The PDK used here is ASAP7 with modified .lib files: the timing, capacitance and power values were changed, while the .lef, .gds and wire RC files are unchanged. All results below are for the modified .lib, and differ from what the original PDK gives.

File: config.mk
export PLATFORM = asap7
export DESIGN_NAME = dat_mmu_tasked_flat
export DESIGN_NICKNAME = d
export VERILOG_FILES = /design/src/rtl/dat_mmu_tasked_pkg.sv /design/src/rtl/dat_mmu_tasked_if.sv /design/src/rtl/dat_mmu_tasked_stack.sv /design/src/rtl/dat_mmu_tasked.sv /design/src/flat_wrapper.sv
export SDC_FILE = /design/constraint.sdc
export NUM_CORES = 2
export LEC_CHECK = 0
export BC_NLDM_LIB_FILES = /design/modified/asap7sc7p5t_AO_RVT_FF_nldm_211120.lib /design/modified/asap7sc7p5t_INVBUF_RVT_FF_nldm_220122.lib /design/modified/asap7sc7p5t_OA_RVT_FF_nldm_211120.lib /design/modified/asap7sc7p5t_SIMPLE_RVT_FF_nldm_211120.lib /design/modified/asap7sc7p5t_SEQ_RVT_FF_nldm_220123.lib
export BUFFER_PORTS_ARGS = -buffer_cell BUFx2_ASAP7_75t_R
export CAP_MARGIN = 15
export CORE_UTILIZATION = 60
export CORNER = BC
export CTS_CLUSTER_SIZE = 28
export DETAILED_ROUTE_END_ITERATION = 10
export PLACE_DENSITY_LB_ADDON = 0.3
export SYNTH_ARGS = -nofsm -noshare
export SYNTH_HDL_FRONTEND = slang
export SYNTH_HIERARCHICAL = 1
export SYNTH_MINIMUM_KEEP_SIZE = 0
export SYNTH_SLANG_ARGS = --single-unit
File: constraint.sdc
# times in ps, capacitances in fF
create_clock -name e -period 340 [get_ports e]
set_clock_uncertainty 5 [all_clocks]
set_input_delay 17 -clock e [delete_from_list [all_inputs] [get_ports e]]
set_output_delay 17 -clock e [all_outputs]
set_load 3 [all_outputs]
File: src/rtl/dat_mmu_tasked_pkg.sv
// Shared constants and helpers for the tasked DAT MMU: register map, bit positions,
// register-select decode and the on-board bank test.
package dat_mmu_pkg;

    localparam logic [7:0] REG_INIT0      = 8'h90;
    localparam logic [7:0] REG_ACTIVE     = 8'h91;
    localparam logic [7:0] REG_ACCESS     = 8'h92;
    localparam logic [7:0] REG_SYSTEM     = 8'h93;
    localparam logic [7:0] REG_SAVED      = 8'h94;
    localparam logic [7:0] REG_STATUS     = 8'h95;
    localparam logic [7:0] REG_FAULT_ADDR = 8'h96;
    localparam logic [7:0] REG_TBL_LO     = 8'hA0;
    localparam logic [7:0] REG_TBL_HI     = 8'hA8;

    localparam int unsigned INIT0_MMU_EN  = 6;
    localparam int unsigned INIT0_CRM_EN  = 3;
    localparam int unsigned INIT0_AUTO_EN = 0;

    localparam int unsigned STAT_FAULT = 7;
    localparam int unsigned STAT_OVF   = 6;
    localparam int unsigned STAT_UNF   = 5;

    typedef enum logic [3:0] {
        SEL_NONE,
        SEL_INIT0,
        SEL_ACTIVE,
        SEL_ACCESS,
        SEL_SYSTEM,
        SEL_SAVED,
        SEL_STATUS,
        SEL_FAULT_ADDR,
        SEL_TBL_LO,
        SEL_TBL_HI
    } reg_sel_e;

    function automatic reg_sel_e reg_decode(input logic [7:0] off);
        reg_sel_e sel;
        sel = SEL_NONE;
        if (off[7:3] == REG_TBL_LO[7:3]) sel = SEL_TBL_LO;
        else if (off[7:3] == REG_TBL_HI[7:3]) sel = SEL_TBL_HI;
        else begin
            case (off)
                REG_INIT0:      sel = SEL_INIT0;
                REG_ACTIVE:     sel = SEL_ACTIVE;
                REG_ACCESS:     sel = SEL_ACCESS;
                REG_SYSTEM:     sel = SEL_SYSTEM;
                REG_SAVED:      sel = SEL_SAVED;
                REG_STATUS:     sel = SEL_STATUS;
                REG_FAULT_ADDR: sel = SEL_FAULT_ADDR;
                default:        sel = SEL_NONE;
            endcase
        end
        return sel;
    endfunction

    // Banks 0-7 belong to the motherboard; anything above is on-board RAM.
    function automatic logic bank_is_internal(input logic [31:0] bank);
        return bank >= 32'd8;
    endfunction

endpackage

File: src/rtl/dat_mmu_tasked_if.sv
// CPU-side and memory-side bus of the tasked DAT MMU.
interface dat_mmu_tasked_if #(
    parameter int unsigned BANK_BITS = 8
);
    logic [15:0]          address_cpu;
    logic                 r_w_cpu;
    logic                 bs;
    logic                 ba;
    logic [7:0]           data_in;
    logic [7:0]           data_out;
    logic                 data_oe;
    logic [BANK_BITS+12:0] address_mem;
    logic                 ce_mem;
    logic                 we_mem;
    logic                 r_w_brd;
    logic                 fault;

    modport master (
        output address_cpu, r_w_cpu, bs, ba, data_in,
        input  data_out, data_oe, address_mem, ce_mem, we_mem, r_w_brd, fault
    );

    modport slave (
        input  address_cpu, r_w_cpu, bs, ba, data_in,
        output data_out, data_oe, address_mem, ce_mem, we_mem, r_w_brd, fault
    );
endinterface

File: src/rtl/dat_mmu_tasked_stack.sv
// LIFO of interrupted task numbers; top reads zero when empty.
module task_stack #(
    parameter int unsigned TASK_BITS   = 5,
    parameter int unsigned STACK_DEPTH = 4
) (
    input  logic                 clk,
    input  logic                 rst,
    input  logic                 push,
    input  logic                 pop,
    input  logic [TASK_BITS-1:0] din,
    output logic [TASK_BITS-1:0] top,
    output logic [3:0]           depth,
    output logic                 full,
    output logic                 empty
);
    localparam int unsigned PW = (STACK_DEPTH > 1) ? $clog2(STACK_DEPTH) : 1;

    logic [TASK_BITS-1:0] mem [STACK_DEPTH];
    logic [3:0]           depth_q;
    logic [3:0]           depth_m1;
    logic [PW-1:0]        wr_ptr;
    logic [PW-1:0]        top_ptr;
    logic                 do_push;
    logic                 do_pop;

    assign depth_m1 = depth_q - 4'd1;
    assign wr_ptr   = depth_q[PW-1:0];
    assign top_ptr  = depth_m1[PW-1:0];
    assign full     = (depth_q == 4'(STACK_DEPTH));
    assign empty    = (depth_q == '0);
    assign do_push  = push & ~full;
    assign do_pop   = pop & ~empty & ~push;
    assign top      = empty ? '0 : mem[top_ptr];
    assign depth    = depth_q;

    always_ff @(posedge clk or posedge rst) begin
        if (rst) depth_q <= '0;
        else if (do_push) depth_q <= depth_q + 4'd1;
        else if (do_pop) depth_q <= depth_m1;
    end

    always_ff @(posedge clk) begin
        if (do_push) mem[wr_ptr] <= din;
    end
endmodule

File: src/rtl/dat_mmu_tasked.sv
// DAT MMU with internal task table, hardware task stack on vector fetch and
// per-page write protect with a sticky fault latch.
module dat_mmu_tasked
    import dat_mmu_pkg::*;
#(
    parameter int unsigned BANK_BITS   = 8,
    parameter int unsigned TASK_BITS   = 5,
    parameter int unsigned STACK_DEPTH = 4
) (
    input logic              e,
    input logic              reset,
    dat_mmu_tasked_if.slave  bus
);
    localparam int unsigned HI_W  = BANK_BITS - 7;
    localparam int unsigned IDX_W = TASK_BITS + 3;
    localparam int unsigned TBL_N = 1 << IDX_W;

    logic                 mmu_en_q, crm_en_q, auto_en_q;
    logic [TASK_BITS-1:0] active_q, access_q, system_q;
    logic                 fault_q, ovf_q, unf_q;
    logic [7:0]           fault_addr_q;
    logic                 bs_q;

    logic [7:0]      tbl_lo [TBL_N];
    logic [HI_W-1:0] tbl_hi [TBL_N];

    logic [TASK_BITS-1:0] stk_top;
    logic [3:0]           stk_depth;
    logic                 stk_full, stk_empty;

    logic [2:0]           page;
    logic                 is_ff, is_vec_area, crm_hit, mapped;
    logic [IDX_W-1:0]     act_idx, acc_idx;
    logic [BANK_BITS:0]   act_entry;
    logic [BANK_BITS-1:0] bank;
    logic                 wp;
    logic                 ce;
    reg_sel_e             sel;
    logic                 reg_hit, reg_we;
    logic                 vec_switch, push, pop_req;
    logic                 fault_set, ovf_set, unf_set;
    logic [7:0]           w1c;
    logic [7:0]           rdata;

    function automatic logic [HI_W-1:0] byte_to_hi(input logic [7:0] d);
        logic [HI_W-1:0] h;
        h = '0;
        h[HI_W-1] = d[7];
        for (int unsigned i = 0; i + 1 < HI_W; i++) h[i] = d[i];
        return h;
    endfunction

    function automatic logic [7:0] hi_to_byte(input logic [HI_W-1:0] h);
        logic [7:0] b;
        b = '0;
        b[7] = h[HI_W-1];
        for (int unsigned i = 0; i + 1 < HI_W; i++) b[i] = h[i];
        return b;
    endfunction

    assign page        = bus.address_cpu[15:13];
    assign is_ff       = (bus.address_cpu[15:8] == 8'hFF);
    assign is_vec_area = (bus.address_cpu[15:4] == 12'hFFF);
    assign crm_hit     = crm_en_q & ((bus.address_cpu[15:8] == 8'hFE) | is_vec_area);
    // FFF0-FFFF stay mapped so the vectors come through the table; FF00-FFEF never do.
    assign mapped      = mmu_en_q & (~is_ff | is_vec_area);
    assign act_idx     = {active_q, page};
    assign acc_idx     = {access_q, bus.address_cpu[2:0]};
    assign act_entry   = {tbl_hi[act_idx], tbl_lo[act_idx]};

    always_comb begin
        bank = '0;
        wp   = 1'b0;
        if (!mmu_en_q) begin
            bank = BANK_BITS'(page);
        end else if (crm_hit) begin
            bank = '1;
        end else begin
            bank = act_entry[BANK_BITS-1:0];
            wp   = act_entry[BANK_BITS] & mapped;
        end
    end

    assign ce              = mapped & bank_is_internal(32'(bank));
    assign bus.address_mem = {bank, bus.address_cpu[12:0]};
    assign bus.ce_mem      = ce;
    assign bus.we_mem      = e & ~bus.r_w_cpu & ce & ~wp;
    assign bus.r_w_brd     = bus.r_w_cpu | ce;
    assign bus.fault       = fault_q;

    assign sel     = is_ff ? reg_decode(bus.address_cpu[7:0]) : SEL_NONE;
    assign reg_hit = (sel != SEL_NONE);

    // A vector-fetch switch owns the edge; any coincident register write is dropped.
    assign vec_switch = bus.bs & ~bus.ba & ~bs_q & auto_en_q;
    assign reg_we     = reg_hit & ~bus.r_w_cpu & ~vec_switch;
    assign push       = vec_switch & ~stk_full;
    assign pop_req    = reg_we & (sel == SEL_SAVED);
    assign fault_set  = wp & ~bus.r_w_cpu;
    assign ovf_set    = vec_switch & stk_full;
    assign unf_set    = pop_req & stk_empty;
    assign w1c        = (reg_we && sel == SEL_STATUS) ? bus.data_in : '0;

    task_stack #(
        .TASK_BITS  (TASK_BITS),
        .STACK_DEPTH(STACK_DEPTH)
    ) u_stack (
        .clk  (e),
        .rst  (reset),
        .push (push),
        .pop  (pop_req),
        .din  (active_q),
        .top  (stk_top),
        .depth(stk_depth),
        .full (stk_full),
        .empty(stk_empty)
    );

    always_comb begin
        rdata = '0;
        case (sel)
            SEL_INIT0: begin
                rdata[INIT0_MMU_EN]  = mmu_en_q;
                rdata[INIT0_CRM_EN]  = crm_en_q;
                rdata[INIT0_AUTO_EN] = auto_en_q;
            end
            SEL_ACTIVE:     rdata = 8'(active_q);
            SEL_ACCESS:     rdata = 8'(access_q);
            SEL_SYSTEM:     rdata = 8'(system_q);
            SEL_SAVED:      rdata = 8'(stk_top);
            SEL_STATUS: begin
                rdata[STAT_FAULT] = fault_q;
                rdata[STAT_OVF]   = ovf_q;
                rdata[STAT_UNF]   = unf_q;
                rdata[3:0]        = stk_depth;
            end
            SEL_FAULT_ADDR: rdata = fault_addr_q;
            SEL_TBL_LO:     rdata = tbl_lo[acc_idx];
            SEL_TBL_HI:     rdata = hi_to_byte(tbl_hi[acc_idx]);
            default:        rdata = '0;
        endcase
    end

    assign bus.data_out = rdata;
    assign bus.data_oe  = reg_hit & bus.r_w_cpu;

    always_ff @(posedge e or posedge reset) begin
        if (reset) begin
            mmu_en_q     <= 1'b0;
            crm_en_q     <= 1'b0;
            auto_en_q    <= 1'b0;
            active_q     <= '0;
            access_q     <= '0;
            system_q     <= '0;
            fault_q      <= 1'b0;
            ovf_q        <= 1'b0;
            unf_q        <= 1'b0;
            fault_addr_q <= '0;
            bs_q         <= 1'b0;
        end else begin
            bs_q <= bus.bs;
            if (vec_switch) active_q <= system_q;
            else if (pop_req && !stk_empty) active_q <= stk_top;
            else if (reg_we && sel == SEL_ACTIVE) active_q <= bus.data_in[TASK_BITS-1:0];
            if (reg_we && sel == SEL_INIT0) begin
                mmu_en_q  <= bus.data_in[INIT0_MMU_EN];
                crm_en_q  <= bus.data_in[INIT0_CRM_EN];
                auto_en_q <= bus.data_in[INIT0_AUTO_EN];
            end
            if (reg_we && sel == SEL_ACCESS) access_q <= bus.data_in[TASK_BITS-1:0];
            if (reg_we && sel == SEL_SYSTEM) system_q <= bus.data_in[TASK_BITS-1:0];
            fault_q <= fault_set | (fault_q & ~w1c[STAT_FAULT]);
            ovf_q   <= ovf_set | (ovf_q & ~w1c[STAT_OVF]);
            unf_q   <= unf_set | (unf_q & ~w1c[STAT_UNF]);
            if (fault_set && !fault_q) fault_addr_q <= bus.address_cpu[15:8];
        end
    end

    always_ff @(posedge e) begin
        if (reg_we && sel == SEL_TBL_LO) tbl_lo[acc_idx] <= bus.data_in;
        if (reg_we && sel == SEL_TBL_HI) tbl_hi[acc_idx] <= byte_to_hi(bus.data_in);
    end
endmodule
File: src/flat_wrapper.sv
// flat-port wrapper written by rule: the top's interface ports become plain ports
module dat_mmu_tasked_flat import dat_mmu_pkg::*;
#(
    parameter int unsigned BANK_BITS   = 8,
    parameter int unsigned TASK_BITS   = 5,
    parameter int unsigned STACK_DEPTH = 4
)
  (e, reset, bus_address_cpu, bus_r_w_cpu, bus_bs, bus_ba, bus_data_in, bus_data_out, bus_data_oe, bus_address_mem, bus_ce_mem, bus_we_mem, bus_r_w_brd, bus_fault);
  dat_mmu_tasked_if #(.BANK_BITS(BANK_BITS)) bus_i ();
  input logic e;
  input logic reset;
  input wire logic [$bits(bus_i.address_cpu)-1:0] bus_address_cpu;
  input wire logic [$bits(bus_i.r_w_cpu)-1:0] bus_r_w_cpu;
  input wire logic [$bits(bus_i.bs)-1:0] bus_bs;
  input wire logic [$bits(bus_i.ba)-1:0] bus_ba;
  input wire logic [$bits(bus_i.data_in)-1:0] bus_data_in;
  output wire logic [$bits(bus_i.data_out)-1:0] bus_data_out;
  output wire logic [$bits(bus_i.data_oe)-1:0] bus_data_oe;
  output wire logic [$bits(bus_i.address_mem)-1:0] bus_address_mem;
  output wire logic [$bits(bus_i.ce_mem)-1:0] bus_ce_mem;
  output wire logic [$bits(bus_i.we_mem)-1:0] bus_we_mem;
  output wire logic [$bits(bus_i.r_w_brd)-1:0] bus_r_w_brd;
  output wire logic [$bits(bus_i.fault)-1:0] bus_fault;
  assign bus_i.address_cpu = bus_address_cpu;
  assign bus_i.r_w_cpu = bus_r_w_cpu;
  assign bus_i.bs = bus_bs;
  assign bus_i.ba = bus_ba;
  assign bus_i.data_in = bus_data_in;
  assign bus_data_out = bus_i.data_out;
  assign bus_data_oe = bus_i.data_oe;
  assign bus_address_mem = bus_i.address_mem;
  assign bus_ce_mem = bus_i.ce_mem;
  assign bus_we_mem = bus_i.we_mem;
  assign bus_r_w_brd = bus_i.r_w_brd;
  assign bus_fault = bus_i.fault;
  dat_mmu_tasked #(.BANK_BITS(BANK_BITS), .TASK_BITS(TASK_BITS), .STACK_DEPTH(STACK_DEPTH)) u_core (.e(e), .reset(reset), .bus(bus_i));
endmodule
File: asap7_excerpts/config.mk
# Excerpt of asap7/config.mk
# The design's config.mk overrides what is set with ?=.
export DONT_USE_CELLS          = *x1p*_ASAP7* *xp*_ASAP7*
export DONT_USE_CELLS          += SDF* ICG*
export IO_PLACER_H             ?= M4
export IO_PLACER_V             ?= M5
export PLACE_DENSITY ?= 0.60
export MIN_ROUTING_LAYER       ?= M2
export MIN_CLK_ROUTING_LAYER   ?= M4
export MAX_ROUTING_LAYER       ?= M7
File: asap7_excerpts/tech.lef
# Excerpt of asap7/lef/asap7_tech_1x_201209.lef
LAYER M1
  TYPE ROUTING ;
  DIRECTION VERTICAL ;
  PITCH 0.036 ;
  WIDTH 0.018 ;
END M1
LAYER M2
  TYPE ROUTING ;
  DIRECTION HORIZONTAL ;
  WIDTH 0.018 ;
  PITCH 0.045 0.036 ;
END M2
LAYER M3
  TYPE ROUTING ;
  DIRECTION VERTICAL ;
  PITCH 0.036 ;
  WIDTH 0.018 ;
END M3
LAYER M4
  TYPE ROUTING ;
  DIRECTION HORIZONTAL ;
  PITCH 0.048 ;
  WIDTH 0.024 ;
END M4
LAYER M5
  TYPE ROUTING ;
  DIRECTION VERTICAL ;
  PITCH 0.048 ;
  WIDTH 0.024 ;
END M5
LAYER M6
  TYPE ROUTING ;
  DIRECTION HORIZONTAL ;
  PITCH 0.064 ;
  WIDTH 0.032 ;
END M6
LAYER M7
  TYPE ROUTING ;
  DIRECTION VERTICAL ;
  PITCH 0.064 ;
  WIDTH 0.032 ;
  TYPE ROUTING ;
  DIRECTION VERTICAL ;
END M7
# Excerpt of asap7/lef/asap7sc7p5t_28_R_1x_220121a.lef
SITE asap7sc7p5t
  CLASS CORE ;
  SIZE 0.054 BY 0.270 ;
END asap7sc7p5t
File: asap7_excerpts/setRC.tcl
# Excerpt of asap7/setRC.tcl
# kohm/um and fF/um, for estimates until the routed wires are extracted.
set_layer_rc -layer M2 -resistance 4.62311E-02 -capacitance 1.84542E-01
set_layer_rc -layer M3 -resistance 3.63251E-02 -capacitance 1.53955E-01
set_layer_rc -layer M4 -resistance 2.03083E-02 -capacitance 1.89434E-01
set_layer_rc -layer M5 -resistance 1.93005E-02 -capacitance 1.71593E-01
set_layer_rc -layer M6 -resistance 1.18619E-02 -capacitance 1.76146E-01
set_layer_rc -layer M7 -resistance 1.25311E-02 -capacitance 1.47030E-01
set_wire_rc -signal -resistance 3.23151E-02 -capacitance 1.73323E-01
set_wire_rc -clock -resistance 5.13971E-02 -capacitance 1.44549E-01
File: asap7_excerpts/modified/cells.lib
/* modified .lib (not the original values) */
/* Excerpt of the modified library that the flow read. It holds, for a selection of cell families,
   the type with the most total area after synthesis. The tables are samples, cut to their first
   index points. All files have the units and conditions of the first. Everything else is left out.
   */
/* /design/modified/asap7sc7p5t_AO_RVT_FF_nldm_211120.lib (modified) */
library (asap7sc7p5t_AO_RVT_FF_nldm_211120) {
  delay_model : table_lookup;
  capacitive_load_unit (1,ff);
  leakage_power_unit : "1pW";
  time_unit : "1ps";
  voltage_unit : "1V";
  input_threshold_pct_fall : 50;
  input_threshold_pct_rise : 50;
  nom_voltage : 0.77;
  output_threshold_pct_fall : 50;
  output_threshold_pct_rise : 50;
  slew_lower_threshold_pct_fall : 10;
  slew_lower_threshold_pct_rise : 10;
  slew_upper_threshold_pct_fall : 90;
  slew_upper_threshold_pct_rise : 90;
  lu_table_template (delay_template_7x7_x1) {
    variable_1 : input_net_transition;
    variable_2 : total_output_net_capacitance;
  }
  cell (AO21x1_ASAP7_75t_R) {
    area : 0.08748;
    leakage_power () {
      value : 182.894;
    }
    pin (Y) {
      direction : output;
      function : "(A1 * A2) + (B)";
      timing () {
        related_pin : "A1";
        timing_sense : positive_unate;
        timing_type : combinational;
        cell_rise (delay_template_7x7_x1) {
          index_1 ("5, 10");
          index_2 ("0.72, 1.44");
          values ( \
            "9.8444, 11.6605", \
            "10.5454, 12.3644" \
          );
        }
      }
    }
    pin (A1) {
      direction : input;
      capacitance : 0.551807;
    }
    pin (A2) {
      direction : input;
      capacitance : 0.564414;
    }
    pin (B) {
      direction : input;
      capacitance : 0.564672;
    }
  }
}
/* /design/modified/asap7sc7p5t_INVBUF_RVT_FF_nldm_220122.lib (modified) */
library (asap7sc7p5t_INVBUF_RVT_FF_nldm_211120) {
  lu_table_template (delay_template_7x7_x1) {
    variable_1 : input_net_transition;
    variable_2 : total_output_net_capacitance;
  }
  cell (BUFx2_ASAP7_75t_R) {
    area : 0.0729;
    leakage_power () {
      value : 104.374;
    }
    pin (Y) {
      direction : output;
      function : "A";
      timing () {
        related_pin : "A";
        timing_sense : positive_unate;
        timing_type : combinational;
        cell_rise (delay_template_7x7_x1) {
          index_1 ("5, 10, 20");
          index_2 ("1.44, 2.88, 5.76");
          values ( \
            "16.5546, 19.5381, 24.8285", \
            "18.5437, 21.5197, 26.8133", \
            "22.0689, 25.0263, 30.3065" \
          );
        }
      }
    }
    pin (A) {
      direction : input;
      capacitance : 0.432782;
    }
  }
  cell (INVx1_ASAP7_75t_R) {
    area : 0.04374;
    leakage_power () {
      value : 57.4045;
    }
    pin (Y) {
      direction : output;
      function : "!A";
      timing () {
        related_pin : "A";
        timing_sense : negative_unate;
        timing_type : combinational;
        cell_rise (delay_template_7x7_x1) {
          index_1 ("5, 10, 20");
          index_2 ("0.72, 1.44");
          values ( \
            "4.11845, 5.68443", \
            "5.29046, 7.01793", \
            "6.94907, 9.24368" \
          );
        }
      }
    }
    pin (A) {
      direction : input;
      capacitance : 0.526461;
    }
  }
}
/* /design/modified/asap7sc7p5t_OA_RVT_FF_nldm_211120.lib (modified) */
library (asap7sc7p5t_OA_RVT_FF_nldm_211120) {
  lu_table_template (delay_template_7x7_x1) {
    variable_1 : input_net_transition;
    variable_2 : total_output_net_capacitance;
  }
  power_lut_template (power_template_7x7_x1) {
    variable_1 : input_transition_time;
    variable_2 : total_output_net_capacitance;
  }
  cell (OA21x2_ASAP7_75t_R) {
    area : 0.10206;
    leakage_power () {
      value : 153.911;
    }
    pin (Y) {
      direction : output;
      function : "(A1 * B) + (A2 * B)";
      timing () {
        related_pin : "A1";
        timing_sense : positive_unate;
        timing_type : combinational;
        cell_rise (delay_template_7x7_x1) {
          index_1 ("5, 10, 20");
          index_2 ("1.44, 2.88");
          values ( \
            "15.9379, 18.5166", \
            "17.4271, 20.0065", \
            "20.2824, 22.8352" \
          );
        }
      }
      internal_power () {
        related_pin : "B";
        when : "(!A1 * A2)";
        rise_power (power_template_7x7_x1) {
          index_1 ("5, 10, 20");
          index_2 ("1.44, 2.88");
          values ( \
            "0.313962, 0.328491", \
            "0.305431, 0.318996", \
            "0.298554, 0.308261" \
          );
        }
      }
    }
    pin (A1) {
      direction : input;
      capacitance : 0.51942;
    }
    pin (A2) {
      direction : input;
      capacitance : 0.544732;
    }
    pin (B) {
      direction : input;
      capacitance : 0.53451;
    }
  }
}
/* /design/modified/asap7sc7p5t_SIMPLE_RVT_FF_nldm_211120.lib (modified) */
library (asap7sc7p5t_SIMPLE_RVT_FF_nldm_250407) {
  lu_table_template (delay_template_7x7) {
    variable_1 : input_net_transition;
    variable_2 : total_output_net_capacitance;
  }
  power_lut_template (power_template_7x7) {
    variable_1 : input_transition_time;
    variable_2 : total_output_net_capacitance;
  }
  cell (AND3x1_ASAP7_75t_R) {
    area : 0.08748;
    cell_leakage_power : 114.134;
    leakage_power () {
      value : 114.134;
    }
    pin (Y) {
      direction : output;
      function : "(A * B * C)";
      timing () {
        related_pin : "A";
        timing_sense : positive_unate;
        timing_type : combinational;
        cell_rise (delay_template_7x7) {
          index_1 ("5, 10");
          index_2 ("0.72, 1.44, 2.88");
          values ( \
            "12.1861, 14.1667, 17.5486", \
            "13.1577, 15.1272, 18.5039" \
          );
        }
      }
    }
    pin (A) {
      direction : input;
      capacitance : 0.56839;
    }
    pin (B) {
      direction : input;
      capacitance : 0.532829;
    }
    pin (C) {
      direction : input;
      capacitance : 0.561513;
    }
  }
  cell (NAND2x1_ASAP7_75t_R) {
    area : 0.08748;
    cell_leakage_power : 124.139;
    leakage_power () {
      value : 124.139;
    }
    pin (Y) {
      direction : output;
      function : "(!A) + (!B)";
      timing () {
        related_pin : "A";
        timing_sense : negative_unate;
        timing_type : combinational;
        cell_rise (delay_template_7x7) {
          index_1 ("5, 10");
          index_2 ("0.72, 1.44");
          values ( \
            "5.9713, 7.51304", \
            "7.23336, 8.78431" \
          );
        }
      }
      internal_power () {
        related_pin : "B";
        rise_power (power_template_7x7) {
          index_1 ("5, 10, 20");
          index_2 ("0.72, 1.44, 2.88");
          values ( \
            "0.372948, 0.407753, 0.439599", \
            "0.340151, 0.370348, 0.405471", \
            "0.328556, 0.346621, 0.370856" \
          );
        }
      }
    }
    pin (A) {
      direction : input;
      capacitance : 1.13293;
    }
    pin (B) {
      direction : input;
      capacitance : 1.13458;
    }
  }
  cell (NOR2x1_ASAP7_75t_R) {
    area : 0.08748;
    cell_leakage_power : 103.214;
    leakage_power () {
      value : 103.214;
    }
    pin (Y) {
      direction : output;
      function : "(!A * !B)";
      timing () {
        related_pin : "A";
        timing_sense : negative_unate;
        timing_type : combinational;
        cell_rise (delay_template_7x7) {
          index_1 ("5, 10, 20");
          index_2 ("0.72, 1.44");
          values ( \
            "6.31528, 8.07355", \
            "7.44964, 9.26403", \
            "8.91106, 11.0743" \
          );
        }
      }
    }
    pin (A) {
      direction : input;
      capacitance : 0.806186;
    }
    pin (B) {
      direction : input;
      capacitance : 0.817101;
    }
  }
  cell (OR3x1_ASAP7_75t_R) {
    area : 0.08748;
    cell_leakage_power : 103.386;
    leakage_power () {
      value : 103.386;
    }
    pin (Y) {
      direction : output;
      function : "(A) + (B) + (C)";
      timing () {
        related_pin : "A";
        timing_sense : positive_unate;
        timing_type : combinational;
        cell_rise (delay_template_7x7) {
          index_1 ("5, 10, 20");
          index_2 ("0.72, 1.44, 2.88");
          values ( \
            "11.2836, 13.6347, 18.0414", \
            "12.8732, 15.2272, 19.6423", \
            "15.0444, 17.4323, 21.9079" \
          );
        }
      }
    }
    pin (A) {
      direction : input;
      capacitance : 0.568715;
    }
    pin (B) {
      direction : input;
      capacitance : 0.533473;
    }
    pin (C) {
      direction : input;
      capacitance : 0.562253;
    }
  }
  cell (TIEHIx1_ASAP7_75t_R) {
    area : 0.04374;
    cell_leakage_power : 0.934034;
    leakage_power () {
      value : 0.934034;
    }
    pin (H) {
      direction : output;
      function : "1";
    }
  }
  cell (XNOR2x2_ASAP7_75t_R) {
    area : 0.16038;
    cell_leakage_power : 209.936;
    leakage_power () {
      value : 209.936;
    }
    pin (Y) {
      direction : output;
      function : "(A * B) + (!A * !B)";
      timing () {
        related_pin : "A";
        timing_sense : non_unate;
        timing_type : combinational;
        cell_rise (delay_template_7x7) {
          index_1 ("5, 10, 20");
          index_2 ("1.44, 2.88, 5.76");
          values ( \
            "26.3338, 29.2134, 34.3833", \
            "27.8012, 30.6876, 35.8524", \
            "30.3694, 33.2522, 38.4302" \
          );
        }
      }
    }
    pin (A) {
      direction : input;
      capacitance : 0.865792;
    }
    pin (B) {
      direction : input;
      capacitance : 0.811472;
    }
  }
}
/* /design/modified/asap7sc7p5t_SEQ_RVT_FF_nldm_220123.lib (modified) */
library (asap7sc7p5t_SEQ_RVT_FF_nldm_220123) {
  lu_table_template (delay_template_7x7) {
    variable_1 : input_net_transition;
    variable_2 : total_output_net_capacitance;
  }
  power_lut_template (passive_power_template_7x1) {
    variable_1 : input_transition_time;
  }
  cell (DFFHQNx1_ASAP7_75t_R) {
    area : 0.2916;
    leakage_power () {
      value : 337.564;
    }
    pin (QN) {
      direction : output;
      function : "IQN";
      timing () {
        related_pin : "CLK";
        timing_sense : non_unate;
        timing_type : rising_edge;
        cell_rise (delay_template_7x7) {
          index_1 ("5, 10, 20");
          index_2 ("0.72, 1.44, 2.88");
          values ( \
            "22.9533, 25.2186, 28.9224", \
            "24.0229, 26.2611, 29.9691", \
            "25.7664, 28.033, 31.7361" \
          );
        }
      }
    }
    pin (CLK) {
      direction : input;
      capacitance : 0.381067;
      internal_power () {
        when : "(!D * !QN)";
        fall_power (passive_power_template_7x1) {
          index_1 ("5, 10");
          values ( \
            "1.02191, 1.01366" \
          );
        }
      }
    }
    pin (D) {
      direction : input;
      capacitance : 0.453585;
    }
    ff (IQN,IQNN) {
      clocked_on : "CLK";
      next_state : "!D";
    }
  }
}
(results with the modified .lib)
# Cells and area after synthesis, for the excerpt's cell types
# cell n area_um2
set synth_cell_usage {}
lappend synth_cell_usage {DFFHQNx1 2324 677.678}
lappend synth_cell_usage {NAND2x1 3184 278.536}
lappend synth_cell_usage {OA21x2 2557 260.967}
lappend synth_cell_usage {AO21x1 1865 163.150}
lappend synth_cell_usage {BUFx2 1564 114.016}
lappend synth_cell_usage {OR3x1 918 80.307}
lappend synth_cell_usage {INVx1 1493 65.304}
lappend synth_cell_usage {AND3x1 377 32.980}
lappend synth_cell_usage {NOR2x1 329 28.781}
lappend synth_cell_usage {XNOR2x2 2 0.321}
lappend synth_cell_usage {TIEHIx1 2 0.087}
lappend synth_cell_usage {{types not in the excerpt (39)} 3250 383.002}
lappend synth_cell_usage {total 17865 2085.130}

(results with the modified .lib)
==> impl_metrics.ini <==
[route]
ant_nets = 0
drt_iter0_drc = 5269
viasPerCell = 9.40
route.detailed.drc = 0
via_count = 180000
finalWirelength_mm = 68.4
drt-wirelength-per-cell_microns = 3.58
drt_first_pass_iters = 7

[timing]
setup_viol = 188
slew_headroom = 0.155
max_freq_mhz = 2020
timing_hold_violations_final = 0
setup_slack_ps = -155
finalCriticalPeriod_ps = 495
slew_violations = 0
rsz0062_at_grt = true
worst_pin_slew_ps = 270
fin_crit_sh = 1.46

[finish]
final_cell_area_sq_mm = 0.00228
num_antenna_cells = 0
drive_gt1_frac = 0.405
fillers = 18000
syn2layout_area_growth_pct = 9.17
layout.nets = 18400

[logic_synthesis]
ys_ff_latch = 2358
ys_top_cells_by_count = 3184 x NAND2x1, 2557 x OA21x2, 2324 x DFFHQNx1, 2196 x OA211x2, 1865 x AO21x1
yosysTopAreaCellShare = 0.325
synth_top_cell_by_area = DFFHQNx1
yosys_most_used_dff = DFFHQNx1
seq_area_frac_synth = 0.331
synth_cell_type_count = 50
synth-async-reset-ratio = 0.0144
syn_inst = 17900
synth.most_common_cell = NAND2x1
synth_area_leaders = DFFHQNx1 33%, NAND2x1 13%, OA21x2 13%
synth_warnings = 34
avgSynthCellArea_sq_um = 0.117
synth_area_sq_mm = 0.00209

[critical_path]
r2r_cells = 13
r2r-start = u_core/active_q[0]
worst-path-max-fanout = 8
rrSetupSlack_ps = -15
r2r_end = u_core/fault_addr_q[4]
worstPathCellList = BUFx6f -> INVx4 -> NAND2x1 -> BUFx6f -> OA33x2 -> OA211x2 -> OA211x2 -> OA21x2 -> AOI211x1 -> AND4x2 -> NOR3x1 -> BUFx6f
crit_family = compound AO/OA/AOI/OAI gates
max_stage_delay_ps = 33
cp-start-kind = register
path_buf_inv = 4
slowest_stage = OA33x2
cp_data_arrival_time_ps = 473
critPathCaptureType = output pin
crit_top_cell = BUFx6f
worstPathRequired_ps = 318
crit_type = reg -> out

[floorplanning]
dieHeight_microns = 61.0
rows = 218
initial_core_util = 0.601
die_x_microns = 61.0
die_area_sq_mm = 0.00371
ios = 63
coreArea_sq_mm = 0.00347

[grt]
grt_pass1_wl_mm = 94.9
grt_usage = 0.210
overflow = 0
grt_pass1_vias = 148000
grt_max_degree = 94

[min_path]
hp-class = in -> reg
hold_depth = 11
hold_start = bus_ba
hold_path_end = u_core/ovf_q

[status]
violations = setup timing
status = finished with violations

[pwr]
leakage_nw = 2940
ir_worst_vdd_uv = 11200
cellPowerDensity_mw_per_mm2 = 12500

[placed_design]
gp_congestion = 0.658
place_ws_ps = -73.9
place_hpwl_mm = 47.9
io_buffers = 62
placed_cell_area_sq_mm = 0.00217

[clock_tree]
cts_tree = built
clkLatencyLatePin_ps = 148
clkTransAtPathRegs_ps = 15

[flow_run]
maxCapViolCount = 0
[placed cells by master (no fill, tap or decap), types with 39 or more instances in the layout]
master,instances
BUFx24,139
INVx1,1485
OR4x1,130
BUFx6f,785
OA211x2,2196
OAI21x1,139
AO21x1,1860
AND3x1,356
OA21x2,2557
DFFHQNx1,2324
NAND2x1,3179
NOR2x1,327
AO32x1,47
BUFx3,1017
BUFx2,281
AOI21x1,53
AND2x2,182
OR3x1,914
AO221x1,39
[tightest hold or removal path, cell delays in order]
cell and delay, ps:
BUFx2 13, BUFx2 15, BUFx2 15, BUFx2 16, INVx1 4, BUFx2 16
AND4x1 9, BUFx2 17, BUFx3 26, AO21x1 15, BUFx2 15
[through the flow]
step	std cells	total power, mW	hold slack, ps	TNS [ps]	utilization
after detailed placement	18500	18.2	20.3	-55450	0.625
final	19100	28.5	19.4	-3202	0.656
after floorplan	17900	17.5	5.16	0	-
after CTS	19100	28.4	0.734	-3026	0.655
after global routing	19100	28.8	7.60	-2971	0.656
after global placement	18500	18.2	20.5	-63195	0.625
[area by class of cell]
cell class                 instances  area [sq um]  share of cell area
multi-input combinational      12200          1180               0.520
clock inverter                    59          4.77             0.00209
inverter                        1498          66.0              0.0290
sequential                      2358           691               0.303
tie                               34          1.49            0.000653
timing repair buffer            2130           236               0.104
clock buffer                     210          73.7              0.0324
tap                              656          19.1             0.00840
[power breakdown]
group	switching [mW]	internal, mW	leakage (nW)
logic	1.54	1.74	2060
registers	0.00406	14.5	785
clock network	3.37	7.36	95.8
[registers in the layout, indices dropped and copies added, names as in the netlist]
| name | flops |
|---|---|
| u_core/access_q | 5 |
| u_core/active_q | 5 |
| u_core/auto_en_q | 1 |
| u_core/bs_q | 1 |
| u_core/bus.fault | 1 |
| u_core/crm_en_q | 1 |
| u_core/fault_addr_q | 8 |
| u_core/mmu_en_q | 1 |
| u_core/ovf_q | 1 |
| u_core/system_q | 5 |
| u_core/tbl_hi | 256 |
| u_core/tbl_lo | 2048 |
| u_core/u_stack/depth | 4 |
| u_core/u_stack/mem | 20 |
| u_core/unf_q | 1 |
[cell families after synthesis]
kind of cell | after synthesis | synth area share
flip-flops | 2358 | 0.331
other | 2 | 0.0000420
buffers and inverters | 3349 | 0.101
XOR/XNOR | 3 | 0.000238
AO/OA/AOI/OAI | 6972 | 0.348
AND/OR/NAND/NOR | 5181 | 0.219
[worst max-delay path by stage]
stage                                     end                 from  cells past startpoint
after floorplan               bus_data_out[7]   bus_address_cpu[0]                     13
after global placement             bus_we_mem  bus_address_cpu[14]                     14
after detailed placement           bus_we_mem  bus_address_cpu[14]                     14
after CTS                          bus_we_mem   u_core/active_q[0]                     12
after global routing      bus_address_mem[15]   u_core/active_q[0]                     12
final                              bus_we_mem   u_core/active_q[0]                     12
[layer usage]
metal,global-route usage,routed length (microns)
M5,0.0547,2850
M3,0.417,31900
M7,0.00228,93
M2,0.457,19200
M6,0.00515,321
M4,0.0977,14100
[timing repair]
item / CTS / global route
endpoints found under the setup margin: 31 / 985
pin swaps: 56 / 20
hold endpoints to repair: 2392 / 0
hold buffers: 243 / 0
setup buffers: 23 / 19
cloned: 3 / 2
Note: power is estimated with default switching activity, not from simulation.
